==> config.mk <==
export PLATFORM = ihp-sg13g2
export DESIGN_NAME = wishbone_bridge
export DESIGN_NICKNAME = d
export VERILOG_FILES = /design/src/rtl/wishbone_bridge.sv
export SDC_FILE = /design/constraint.sdc
export NUM_CORES = 1
export LEC_CHECK = 0
export BUFFER_PORTS_ARGS = -buffer_cell sg13g2_buf_1
export CORE_ASPECT_RATIO = 1.5
export CORE_MARGIN = 20
export CORE_UTILIZATION = 50
export DETAILED_ROUTE_END_ITERATION = 16
export PLACE_DENSITY = 0.86
export SETUP_SLACK_MARGIN = 0.3
export SLEW_MARGIN = 20
export SYNTH_ARGS = -nofsm -noshare
export SYNTH_HDL_FRONTEND = slang
export SYNTH_SLANG_ARGS = --single-unit
export TNS_END_PERCENT = 20
==> constraint.sdc <==
create_clock -name clock -period 1.52 [get_ports clock]
set_clock_uncertainty 0.05 [all_clocks]
set_input_delay 0.076 -clock clock [delete_from_list [all_inputs] [get_ports clock]]
set_output_delay 0.076 -clock clock [all_outputs]
set_load 0.1 [all_outputs]
==> src/rtl/wishbone_bridge.sv <==
// Bridges the CPU's single-cycle memory port onto a Wishbone B4 classic master.
// Holds the core with `stall` while a cycle is outstanding; a timeout aborts silent cycles.
module wishbone_bridge #(
  parameter int ADDRESS_WIDTH  = 32,
  parameter int DATA_WIDTH     = 32,
  parameter int TIMEOUT_CYCLES = 255
) (
  input  logic                       clock,
  input  logic                       reset,
  input  logic                       request,
  input  logic [ADDRESS_WIDTH-1:0]   address,
  input  logic                       write_enable,
  input  logic [DATA_WIDTH-1:0]      write_data,
  output logic [DATA_WIDTH-1:0]      read_data,
  output logic                       stall,
  output logic                       bus_error,
  output logic                       wb_cyc,
  output logic                       wb_stb,
  output logic                       wb_we,
  output logic [ADDRESS_WIDTH-1:0]   wb_adr,
  output logic [DATA_WIDTH-1:0]      wb_dat_o,
  output logic [DATA_WIDTH/8-1:0]    wb_sel,
  input  logic [DATA_WIDTH-1:0]      wb_dat_i,
  input  logic                       wb_ack,
  input  logic                       wb_err
);

  localparam int CNT_W = $clog2(TIMEOUT_CYCLES + 1);
  localparam logic [CNT_W-1:0] LAST_COUNT = CNT_W'(TIMEOUT_CYCLES - 1);

  typedef enum logic [1:0] {
    IDLE,
    BUS,
    DONE
  } state_t;

  state_t state;
  state_t state_next;

  logic [CNT_W-1:0] count;
  logic             timed_out;
  logic             bus_exit;
  logic             fail_exit;

  assign timed_out = (count == LAST_COUNT);
  assign bus_exit  = wb_err || wb_ack || timed_out;
  // wb_err outranks wb_ack; a timeout only counts when the slave stayed silent.
  assign fail_exit = wb_err || (!wb_ack && timed_out);

  always_ff @(posedge clock or negedge reset) begin
    if (!reset) begin
      state <= IDLE;
    end else begin
      state <= state_next;
    end
  end

  always_comb begin
    state_next = state;
    case (state)
      IDLE:    if (request) state_next = BUS;
      BUS:     if (bus_exit) state_next = DONE;
      DONE:    state_next = IDLE;
      default: state_next = IDLE;
    endcase
  end

  always_comb begin
    stall = 1'b0;
    case (state)
      IDLE:    stall = request;
      BUS:     stall = 1'b1;
      default: stall = 1'b0;
    endcase
  end

  always_ff @(posedge clock or negedge reset) begin
    if (!reset) begin
      wb_cyc    <= 1'b0;
      wb_stb    <= 1'b0;
      wb_we     <= 1'b0;
      wb_adr    <= '0;
      wb_dat_o  <= '0;
      wb_sel    <= '0;
      read_data <= '0;
      bus_error <= 1'b0;
      count     <= '0;
    end else begin
      case (state)
        IDLE: begin
          if (request) begin
            wb_cyc   <= 1'b1;
            wb_stb   <= 1'b1;
            wb_sel   <= '1;
            wb_we    <= write_enable;
            wb_adr   <= address;
            wb_dat_o <= write_data;
            count    <= '0;
          end
        end
        BUS: begin
          count <= count + 1'b1;
          if (bus_exit) begin
            wb_cyc <= 1'b0;
            wb_stb <= 1'b0;
            wb_sel <= '0;
            if (fail_exit) begin
              bus_error <= 1'b1;
              read_data <= '0;
            end else if (!wb_we) begin
              read_data <= wb_dat_i;
            end
          end
        end
        DONE: begin
          bus_error <= 1'b0;
        end
        default: begin
          bus_error <= 1'b0;
        end
      endcase
    end
  end

endmodule

# Yosys cells after proc, flatten, opt, wreduce, memory -nomap -nowiden
# Index checks and enable logic that the tools add are counted.
# W data, S select, Z words.
classes:
  addsub: 1
  eq_ne: 6
  muxes: 17
  bitwise_logic: 1
  reduce_logical: 13
op_table:
  columns: ["operator", "count"]
  rows:
  - ["$mux W32", 2]
  - ["$pmux W8 S2", 1]
  - ["$reduce_and A3 Y1", 3]
  - ["$add A8 B1 Y8 const B", 1]
  - ["$eq A8 B8 Y1 const B", 1]
  - ["$mux W4", 2]
  - ["$mux W8", 1]
  - ["$pmux W4 S2", 1]
  - ["$ne A2 B2 Y1 const B", 3]
  - ["$pmux W1 S2", 3]
  - ["$reduce_and A2 Y1", 3]
  - ["$mux W1", 4]
  - ["$mux W2", 2]
  - ["$pmux W2 S2", 1]
  - ["$logic_or A1 B1 Y1", 3]
  - ["$eq A2 B1 Y1 const B", 1]
  - ["$logic_not A2 Y1", 1]
  - ["$ne A2 B1 Y1 const B", 1]
  - ["$reduce_bool A2 Y1", 1]
  - ["$logic_and A1 B1 Y1", 1]
  - ["$logic_not A1 Y1", 1]
  - ["$not A1 Y1", 1]
totals:
  reg_bits: 113
  input_bits: 102
  out_inout_bits: 105
  wordCells: 47

# Logic depth before layout (Yosys ltp)
# Gate-level depths: netlist of run 1.
depth:
  depth_word: 6
  mapped_depth: 7
  depth_no_buf: 4

# Worst setup path after synthesis of run 1
# OpenSTA, ideal clock, no wires.
synth_timing:
  path_type: "register to register"
  start: "reg wb_we"
  end: "reg read_data[10]"
  setup_ns: 0.123
  t_arrival_ns: 1.094
  t_required_ns: 1.347
  slack_ns: 0.253
  stages_incl_launch_ff: 8
  path_buffers: 3
  period_less_slack_ns: 1.267
  path_cell_list: "dfrbpq_1 nand2b_1 buf_1 nor3_2 buf_2 buf_8 a22oi_1 o21ai_1"
synth_between:
  elab_chain_len: 2
synth_rtl:
  columns: ["item", "line_no", "rtl"]
  rows:
  - ["start: declaration", "19", "output logic wb_we,"]
  - ["start signal: assignment", "95", "wb_we <= write_enable;"]
  - ["$ne A2 B1 Y1 (no line)", null, null]
  - ["$reduce_and A3 Y1 (no line)", null, null]
  - ["end signal: assignment", "111", "read_data <= wb_dat_i;"]
  - ["end: declaration", "14", "output logic [DATA_WIDTH-1:0] read_data,"]
# Every way passes these cells.
# A chain may end at the register's enable or synchronous reset.

# Worst setup path after layout of run 1
layout_timing:
  start: "reg count[1]"
  end: "reg read_data[0]"
layout_between:
  elab_chain_len: 5
  word_cells_on_any_way: 7
  classes_between: "eq/ne (2); mux (1); reduce/logical (4)"
layout_rtl:
  columns: ["item", "line_no", "rtl"]
  rows:
  - ["start: declaration", "40", "logic [CNT_W-1:0] count;"]
  - ["start signal: assignment", "102", "count <= count + 1'b1;"]
  - ["$eq A8 B8 Y1 *", "45", "assign timed_out = (count == LAST_COUNT);"]
  - ["$logic_and A1 B1 Y1", "48", "assign fail_exit = wb_err || (!wb_ack && timed_out);"]
  - ["$logic_or A1 B1 Y1", "48", null]
  - ["$ne A2 B1 Y1 (no line)", null, null]
  - ["$reduce_and A3 Y1 (no line)", null, null]
# Every way passes the cells marked *; elsewhere a longest branch is shown, timed or not.

==> flow_metrics.tcl, run 1 <==
set metrics [dict create \
    dp_hpwl_um 16000 \
    r2r-start "count[1]$_DFFE_PN0P_" \
    dieWidth_um 145 \
    p_sw_mw 7.66 \
    grt_start_max_net_pins 17 \
    grt_pass1_wl_um 35900 \
    fmax_mhz 842 \
    drv_cap 0 \
    grt_overflow_total 0 \
    design_area_um2 12600 \
    pwr-share-seq 0.378 \
    die_h_um 198 \
    hold_path_depth 4 \
    r2r_end "read_data[0]$_DFFE_PN0P_" \
    ys_seq_area_frac 0.641 \
    peakVddDrop_uv 14900 \
    min_path_type "in2reg" \
    clkTransAtPathRegs_ps 30 \
    hold_viol_final 0 \
    placed_area_um2 9990 \
    route.detailed.drc 0 \
    diodes 0 \
    fin_cells 737 \
    synthesis.area_um2 8330 \
    fin_nets 826 \
    worstMarginPinSlew_ps 463 \
    core_region_area_um2 16300 \
    routabilityCongestion 0.630 \
    synth_seq_cells 109 \
    path_max_fanout 8 \
    routed-wl-metal3_um 10100 \
    synthTopCellsByArea "dfrbpq_1 (64%), mux2_1 (15%), o21ai_1 (4.4%), a22oi_1 (4.3%), nand2_1 (3.2%)" \
    worstPathArrival_ps 1310 \
    p_sw_frac 0.452 \
    combinationalPowerShare 0.475 \
    violations "max-fanout violations" \
    drive_gt1_frac 0.0678 \
    clock_power_share 0.147 \
    pin_count 207 \
    vias_per_cell 5.98 \
    wl_metal4_um 1310 \
    crit_end "read_data[0]$_DFFE_PN0P_" \
    syn_area_per_cell_um2 22.8 \
    drv_slew 0 \
    via_count 4405 \
    drv_fanout 1 \
    rsz0062_at_grt "yes" \
    finalSetupViolations 0 \
    crit_type "reg2reg" \
    cp-end-kind "register" \
    leakagePower_nw 370 \
    fin_util 0.775 \
    drt_iter0_drc 305 \
    ant_nets 0 \
    yosys_warnings 1 \
    status "finished, violations left" \
    cts_sinks 109 \
    clock_latency_ps 290 \
    wl_per_cell_um 33.1 \
    cts_tree "done" \
    dieArea_um2 28800 \
    synth_top_cell_by_area "dfrbpq_1" \
    io_buffers 206 \
    grt_pass1_vias 4500 \
    tns_ps 0 \
    nWellTaps 0 \
    min_period_ps 1190 \
    drt-metal2-wl_um 13000 \
    dp_cells 602 \
    antenna_found_initial 0 \
    initial_core_util 0.511 \
    ys_types 26 \
    drt-total-wl_um 24400 \
    drt_first_pass_iters 4 \
    r2r_cells 6 \
    fill_cells 536 \
    grtUsageTotal 0.115 \
    max_slew_margin 0.815 \
    startpoint "count[1]$_DFFE_PN0P_" \
    finalCritPeriodShare 0.782 \
    crit_path_start_kind "register" \
    rrSetupSlack_ps 330 \
    std_cell_rows 41 \
    internal_power_mw 9.30 \
    root_buffer "buf_8" \
    synth_top_area_frac 0.641 \
    cts_buffers 17 \
    pwr_density_cell_nw_per_um2 1340 \
    ctsLongestPathBuffers 2 \
    cp.required_ps 1640 \
    synth_nets 467 \
    htreeDepth 4 \
    syn_inst 365 \
    syn_to_final_growth_pct 51.5 \
]
[worst min path at each step]
stage / startpoint / end / slack, ps
finish: wb_dat_i[2] / read_data[2]$_DFFE_PN0P_ / 40
detailed placement: address[0] / wb_adr[0]$_DFFE_PN0P_ / 220
global placement: write_data[3] / wb_dat_o[3]$_DFFE_PN0P_ / 210
floorplan: reset / bus_error$_DFFE_PN0P_ / 120
CTS: wb_dat_i[30] / read_data[30]$_DFFE_PN0P_ / 20
global route: wb_dat_i[2] / read_data[2]$_DFFE_PN0P_ / 40
[cells by family (layout without fill, tap and decap cells)]
group / after synthesis / count (layout) / synth area share
multiplexers: 68 / 68 / 0.148
AND/OR/NAND/NOR: 74 / 74 / 0.0730
AO/OA/AOI/OAI: 77 / 77 / 0.0913
XOR/XNOR: 1 / 1 / 0.00174
flip-flops: 109 / 109 / 0.641
buffers and inverters: 36 / 408 / 0.0449
[cell usage in the layout, fill, tap and decap left out, drive strengths merged]
master,n
and4,1
nand3,5
dfrbpq,109
or2,1
nor4,1
o21ai,40
buf,304
a21o,1
xnor2,1
nor3,6
and2,1
and3,1
or4,1
nand4,1
nand2,37
inv,9
a22oi,33
nor2,12
nor2b,3
mux2,68
dlygate4sd3,95
a21oi,3
nand2b,4
[per-layer routing]
metal | GRT usage | part of all wire | vias to the layer above
Metal1 | - | - | 2111
Metal5 | 0 | 0.00041 | -
Metal4 | 0.00710 | 0.054 | 4
Metal2 | 0.310 | 0.53 | 2098
Metal3 | 0.162 | 0.41 | 192
[final cells by class]
cell class | instances | area, µm² | share of cell area
flip-flops and latches | 109 | 5350 | 0.424
repair buffers | 370 | 3750 | 0.297
multi-input cells | 220 | 2640 | 0.209
clock buffers | 29 | 836 | 0.0663
inverters | 6 | 32.7 | 0.00259
clock inverters | 3 | 16.3 | 0.00129
[power by group through the flow]
stage               logic (mW)  registers, mW  clock network, mW
finish                    8.06           6.41               2.49
global route              8.34           6.51               2.61
CTS                       7.87           6.34               2.51
detailed placement        7.70           6.36                  0
global placement          7.55           6.31                  0
floorplan                 2.05           10.6                  0
[repair_timing]
item                       in CTS  in global routing
gates resized for setup         7                 27
pin swaps                       1                  4
setup endpoints to repair      78                 80
setup buffers                   2                  6
hold buffers                   95                  0
hold endpoints to repair       95                  0
[stage by stage]
stage	power [mW]	worst slack, ps	hold slack, ps
3_5_place_dp	14.1	209	216
4_1_cts	16.7	246	17.2
2_1_floorplan	12.7	401	123
3_3_place_gp	13.9	282	214
6_report	17.0	332	37.3
5_1_grt	17.5	270	36.0
[registers in the layout, indices dropped and copies added, names as in the netlist]
register and cells:
state 2, bus_error 1, wb_dat_o 32, wb_we 1
wb_sel 1, read_data 32, count 8, wb_adr 32
[cell usage after synthesis (all sizes together)]
| library cell | count |
|---|---|
| a21oi | 3 |
| nor2b | 3 |
| nand4 | 1 |
| nand2b | 4 |
| nand3 | 5 |
| nor2 | 12 |
| nand2 | 37 |
| and4 | 1 |
| or4 | 1 |
| buf | 30 |
| nor4 | 1 |
| dfrbpq | 109 |
| and3 | 1 |
| or2 | 1 |
| mux2 | 68 |
| o21ai | 40 |
| a21o | 1 |
| and2 | 1 |
| xnor2 | 1 |
| inv | 6 |
| a22oi | 33 |
| nor3 | 6 |
[worst max-delay path, stage by stage, from the launching register on]
cell	delay [ps]
dfrbpq_2	210
nand3_1	110
or4_1	250
o21ai_1	150
buf_8	130
buf_8	90
o21ai_1	80
No activity file was read; power rests on OpenSTA's default activity.
==> inputs of run 2 (changes only) <==
--- a/config.mk
+++ b/config.mk
@@ -8,9 +8,9 @@
 export BUFFER_PORTS_ARGS = -buffer_cell sg13g2_buf_1
 export CORE_ASPECT_RATIO = 1.5
 export CORE_MARGIN = 20
-export CORE_UTILIZATION = 50
+export CORE_UTILIZATION = 49
 export DETAILED_ROUTE_END_ITERATION = 16
-export PLACE_DENSITY = 0.86
+export PLACE_DENSITY = 0.85
 export SETUP_SLACK_MARGIN = 0.3
 export SLEW_MARGIN = 20
 export SYNTH_ARGS = -nofsm -noshare
==> constraint.sdc (replaced) <==
create_clock -name clock -period 1.22 [get_ports clock]
set_clock_uncertainty 0.05 [all_clocks]
set_input_delay 0.061 -clock clock [delete_from_list [all_inputs] [get_ports clock]]
set_output_delay 0.061 -clock clock [all_outputs]
set_load 0.1 [all_outputs]
==> run 2 against run 1 <==
  * The flow still finishes with violations (max-fanout violations)
  * Via count increased by 1.5%
  * Highest routed layer is now Metal4
  * Worst setup slack lost 310 ps
  * Critical path type unchanged
  * Maximum frequency fell by 1.0%
  * Critical endpoint is now read_data[14]$_DFFE_PN0P_
==> flow_metrics.tcl, run 2 (synthesis results as in run 1) <==
set metrics [dict create \
    htreeDepth 4 \
    critPathTopFamily "simple AND/OR/NAND/NOR gates" \
    antenna_found_initial 0 \
    r2r-start "count[7]$_DFFE_PN0P_" \
    drv_fanout 1 \
    design_area_um2 13300 \
    placed_area_um2 10200 \
    die_h_um 200 \
    pwr_density_cell_nw_per_um2 1650 \
    vias_per_cell 5.84 \
    drive_gt1_frac 0.111 \
    violations "max-fanout violations" \
    holdPathEnd "state[0]$_DFFE_PN0P_" \
    grt_overflow_total 0 \
    reg_top3 "read_data x32, wb_adr x32, wb_dat_o x32" \
    r2r_end "read_data[14]$_DFFE_PN0P_" \
    initial_core_util 0.507 \
    wl_metal4_um 1030 \
    clock_latency_ps 290 \
    drt-total-wl_um 23900 \
    cp_slowest_cell "or4_1" \
    clkTransAtPathRegs_ps 30 \
    std_cell_rows 41 \
    crit_type "reg2reg" \
    dieWidth_um 146 \
    drt-metal2-wl_um 13500 \
    finalCritPeriodShare 0.984 \
    cts_sinks 109 \
    worstPathArrival_ps 1310 \
    peakVddDrop_uv 17100 \
    path_cells "nand2_1 > or4_1 > o21ai_1 > buf_2 > buf_1 > o21ai_1" \
    drt_first_pass_iters 5 \
    leakagePower_nw 352 \
    pin_count 207 \
    via_count 4470 \
    cp-end-kind "register" \
    worstMarginPinSlew_ps 456 \
    grtUsageTotal 0.109 \
    grt_pass1_vias 4596 \
    wl_per_cell_um 31.2 \
    fill_cells 510 \
    max_slew_margin 0.818 \
    mostFrequentLayoutCells "buf_1 (258), dfrbpq_1 (105), dlygate4sd3_1 (97), mux2_1 (68), o21ai_1 (40)" \
    critPathBufInv 2 \
    rrSetupSlack_ps 20 \
    diodes 0 \
    hp-start "wb_ack" \
    pre_cts_ws_ps 31.4 \
    finalSetupViolations 0 \
    nWellTaps 0 \
    crit_path_start_kind "register" \
    path_max_fanout 4 \
    min_path_type "in2reg" \
    fin_nets 855 \
    ant_nets 0 \
    ctsLongestPathBuffers 2 \
    min_period_ps 1200 \
    drv_slew 0 \
    cp.required_ps 1330 \
    grt_pass1_wl_um 35100 \
    routabilityCongestion 0.601 \
    cp.depth 6 \
    core_region_area_um2 16400 \
    route.detailed.drc 0 \
    fmax_mhz 833 \
    dieArea_um2 29300 \
    rsz0062_at_grt "yes" \
    grt_start_max_net_pins 17 \
    routed-wl-metal3_um 9340 \
    io_buffers 206 \
    slowest_delay_ps 250 \
    drt_iter0_drc 328 \
    status "finished, violations left" \
    cts_buffers 17 \
    hold_viol_final 0 \
    dp_hpwl_um 15700 \
    setup_ws_ps 19.3 \
    drv_cap 0 \
    r2r_cells 6 \
    cts_tree "done" \
    root_buffer "buf_8" \
    layout_commonest_cell "buf_1" \
    syn_to_final_growth_pct 59.9 \
    hold_path_depth 4 \
    path_common_cell "o21ai_1" \
]
==> run 2: worst max-delay path by stage <==
stage / startpoint / end / slack [ps]
CTS: count[2]$_DFFE_PN0P_ / read_data[2]$_DFFE_PN0P_ / 90
global placement: count[5]$_DFFE_PN0P_ / read_data[16]$_DFFE_PN0P_ / 70
floorplan: wb_we$_DFFE_PN0P_ / read_data[10]$_DFFE_PN0P_ / 130
detailed placement: count[5]$_DFFE_PN0P_ / read_data[15]$_DFFE_PN0P_ / 30
finish: count[7]$_DFFE_PN0P_ / read_data[14]$_DFFE_PN0P_ / 20
global route: count[7]$_DFFE_PN0P_ / read_data[14]$_DFFE_PN0P_ / -8
==> run 2: layout make-up <==
| type | count | area (µm²) | share of cell area |
|---|---|---|---|
| flip-flops and latches | 109 | 5350 | 0.401 |
| repair buffers | 399 | 4440 | 0.333 |
| clock buffers | 28 | 829 | 0.0622 |
| inverters | 6 | 39.9 | 0.00300 |
| multi-input cells | 220 | 2650 | 0.199 |
| clock inverters | 3 | 16.3 | 0.00123 |
==> run 2: repair_timing <==
| action | CTS | global route |
|---|---|---|
| endpoints found under the setup margin | 208 | 210 |
| pin swaps | 21 | 27 |
| hold buffers | 97 | 0 |
| resized for setup | 37 | 25 |
| hold endpoints to repair | 97 | 0 |
| setup buffers | 15 | 9 |
==> run 2: per-layer routing <==
layer,up-vias,global-route usage,share of wire
Metal2,2119,0.304,0.57
Metal4,0,0.00400,0.043
Metal5,-,0,0
Metal1,2173,-,-
Metal3,178,0.148,0.39
==> run 2: where the power goes <==
group,switching [mW],total (mW),internal [mW]
combinational,7.90,11.0,3.07
sequential,0.706,7.91,7.20
clock,1.01,3.08,2.07
total,9.62,22.0,12.3
==> run 2: stage by stage <==
stage	setup TNS [ps]	instances	util	power (mW)	hold WS (ps)
2_1_floorplan	0	365	-	15.8	108
3_5_place_dp	0	613	0.618	17.6	201
5_1_grt	-8.34	765	0.810	22.6	63.9
3_3_place_gp	0	612	0.618	17.4	200
4_1_cts	0	756	0.793	21.5	10.9
6_report	0	765	0.810	22.0	43.2
==> run 2: worst reg2reg max path, stage by stage, from the launching register on <==
cell	delay [ps]
dfrbpq_1	200
nand2_1	90
or4_1	250
o21ai_1	150
buf_2	150
buf_1	100
o21ai_1	80
==> inputs of run 3 (changes only) <==
==> constraint.sdc (replaced) <==
create_clock -name clock -period 1.22 [get_ports clock]
set_clock_uncertainty 0.05 [all_clocks]
set_input_delay 0.244 -clock clock [delete_from_list [all_inputs] [get_ports clock]]
set_output_delay 0.244 -clock clock [all_outputs]
set_load 0.1 [all_outputs]
==> run 3 against run 2 <==
  * Maximum frequency fell by 5.2%
  * Clock-buffer cell count fell by 1
  * Power rose by 28%
  * Worst setup slack got worse by 65 ps
  * Non-clock buffer count fell by 109
  * Worst hold slack improved by 47 ps
  * The run ends with max-fanout violations, negative setup slack unresolved
  * Clock power rose by 3%
  * Combinational power rose by 45%
  * Critical path depth rose by 2
==> flow_metrics.tcl, run 3 (synthesis results as in run 1) <==
set metrics [dict create \
    pin_count 207 \
    drv_fanout 1 \
    holdPathEnd "wb_adr[24]$_DFFE_PN0P_" \
    cp.required_ps 1320 \
    status "finished, violations left" \
    hp-start "address[24]" \
    antenna_found_initial 0 \
    finalCritPeriodShare 1.04 \
    dp_cells 614 \
    cp_slowest_cell "nor3_2" \
    drive_gt1_frac 0.398 \
    drv_slew 0 \
    ctsLongestPathBuffers 2 \
    r2r_end "read_data[25]$_DFFE_PN0P_" \
    r2r-start "state[0]$_DFFE_PN0P_" \
    fill_cells 302 \
    fin_cells 655 \
    dp_hpwl_um 16500 \
    grt_start_max_net_pins 17 \
    io_buffers 206 \
    clock_latency_ps 300 \
    leakagePower_nw 327 \
    syn_to_final_growth_pct 82.7 \
    hold_viol_final 0 \
    mostFrequentLayoutCells "buf_1 (147), buf_16 (104), dfrbpq_2 (85), mux2_1 (68), buf_8 (43)" \
    path_max_fanout 8 \
    fin_nets 746 \
    peakVddDrop_uv 17700 \
    htreeDepth 4 \
    finalSetupViolations 13 \
    fin_util 0.926 \
    cts_sinks 109 \
    std_cell_rows 41 \
    route.detailed.drc 0 \
    critPathBufInv 4 \
    setup_ws_ps -45.9 \
    diodes 0 \
    initial_core_util 0.507 \
    worstPathArrival_ps 1370 \
    critPathTopFamily "buffers and inverters" \
    hold_path_depth 2 \
    fmax_mhz 790 \
    top_layer_used "Metal4" \
    path_cells "buf_1 > nand2b_1 > buf_4 > nor3_2 > buf_8 > buf_8 > a22oi_1 > o21ai_1" \
    core_region_area_um2 16400 \
    crit_path_start_kind "register" \
    worstMarginPinSlew_ps 244 \
    drt-metal2-wl_um 16400 \
    path_common_cell "buf_8" \
    clkTransAtPathRegs_ps 30 \
    grtUsageTotal 0.0938 \
    pwr_density_cell_nw_per_um2 1850 \
    rrSetupSlack_ps -50 \
    crit_type "reg2reg" \
    max_slew_margin 0.903 \
    reg_top3 "read_data x32, wb_adr x32, wb_dat_o x32" \
    violations "max-fanout violations, negative setup slack" \
    grt_overflow_total 0 \
    drt_iter0_drc 425 \
    drt-total-wl_um 29700 \
    die_h_um 200 \
    routabilityCongestion 0.596 \
    grt_pass1_vias 4027 \
    min_period_ps 1270 \
    routed-wl-metal3_um 11100 \
    r2r_cells 8 \
    wl_metal4_um 2280 \
    dieWidth_um 146 \
    cp-end-kind "register" \
    nWellTaps 0 \
    vias_per_cell 6.82 \
    cts_tree "done" \
    cts_buffers 17 \
    dieArea_um2 29300 \
    startpoint "state[0]$_DFFE_PN0P_" \
    rsz0062_at_grt "yes" \
    layout_commonest_cell "buf_1" \
    via_count 4469 \
    drt_first_pass_iters 4 \
    slowest_delay_ps 210 \
    wl_per_cell_um 45.4 \
    ant_nets 0 \
    grt_pass1_wl_um 30000 \
    drv_cap 0 \
    min_path_type "in2reg" \
    root_buffer "buf_8" \
]
==> run 3: timing repair <==
item                       4_1_cts  5_1_grt
gates resized for setup         20      393
setup endpoints to repair      212      214
pin swaps                       26       10
hold buffers                     0        0
setup buffers                    9        2
==> run 3: worst max path at each step <==
stage | end | cells after the start
after detailed placement | read_data[20]$_DFFE_PN0P_ | 7
after global placement | read_data[12]$_DFFE_PN0P_ | 7
after floorplan | read_data[10]$_DFFE_PN0P_ | 7
final | read_data[25]$_DFFE_PN0P_ | 8
after CTS | stall | 5
after global routing | read_data[25]$_DFFE_PN0P_ | 8
==> run 3: worst register-to-register path, delay by kind of cell, from the launching register on <==
kind            cells  stage delay (ps)
buf+inv             4              440
compound gates      2              150
simple gates        2              290
flops               1              200
==> run 3: final cells by class <==
type | count | area (µm²) | share of cell area
clock buffer | 27 | 822 | 0.0540
clock inverter | 3 | 16.3 | 0.00107
inverter | 6 | 36.3 | 0.00238
multi-input combinational | 220 | 2630 | 0.173
sequential | 109 | 5490 | 0.361
timing repair buffer | 290 | 6220 | 0.409
==> run 3: report_power, final <==
part | switching (mW) | internal (mW)
logic | 8.21 | 7.66
clock network | 1.10 | 2.06
registers | 1.70 | 7.48
==> run 3: layer usage <==
metal	up-vias	global-route usage
Metal1	1955	-
Metal2	2215	0.255
Metal3	299	0.134
Metal4	0	0.00288
Metal5	-	0
==> run 3: through the flow <==
step                instance area [µm²]  setup WS [ps]  hold slack, ps  TNS, ps  total power [mW]
CTS                               11600           18.8            63.2        0              21.6
floorplan                          8390            128             235        0              15.8
global route                      15200           -103            67.6    -1740              28.8
global placement                  10500           67.3             245        0              18.1
finish                            15200          -45.9            90.6     -225              28.2
detailed placement                10500          -9.76             248    -32.1              18.3
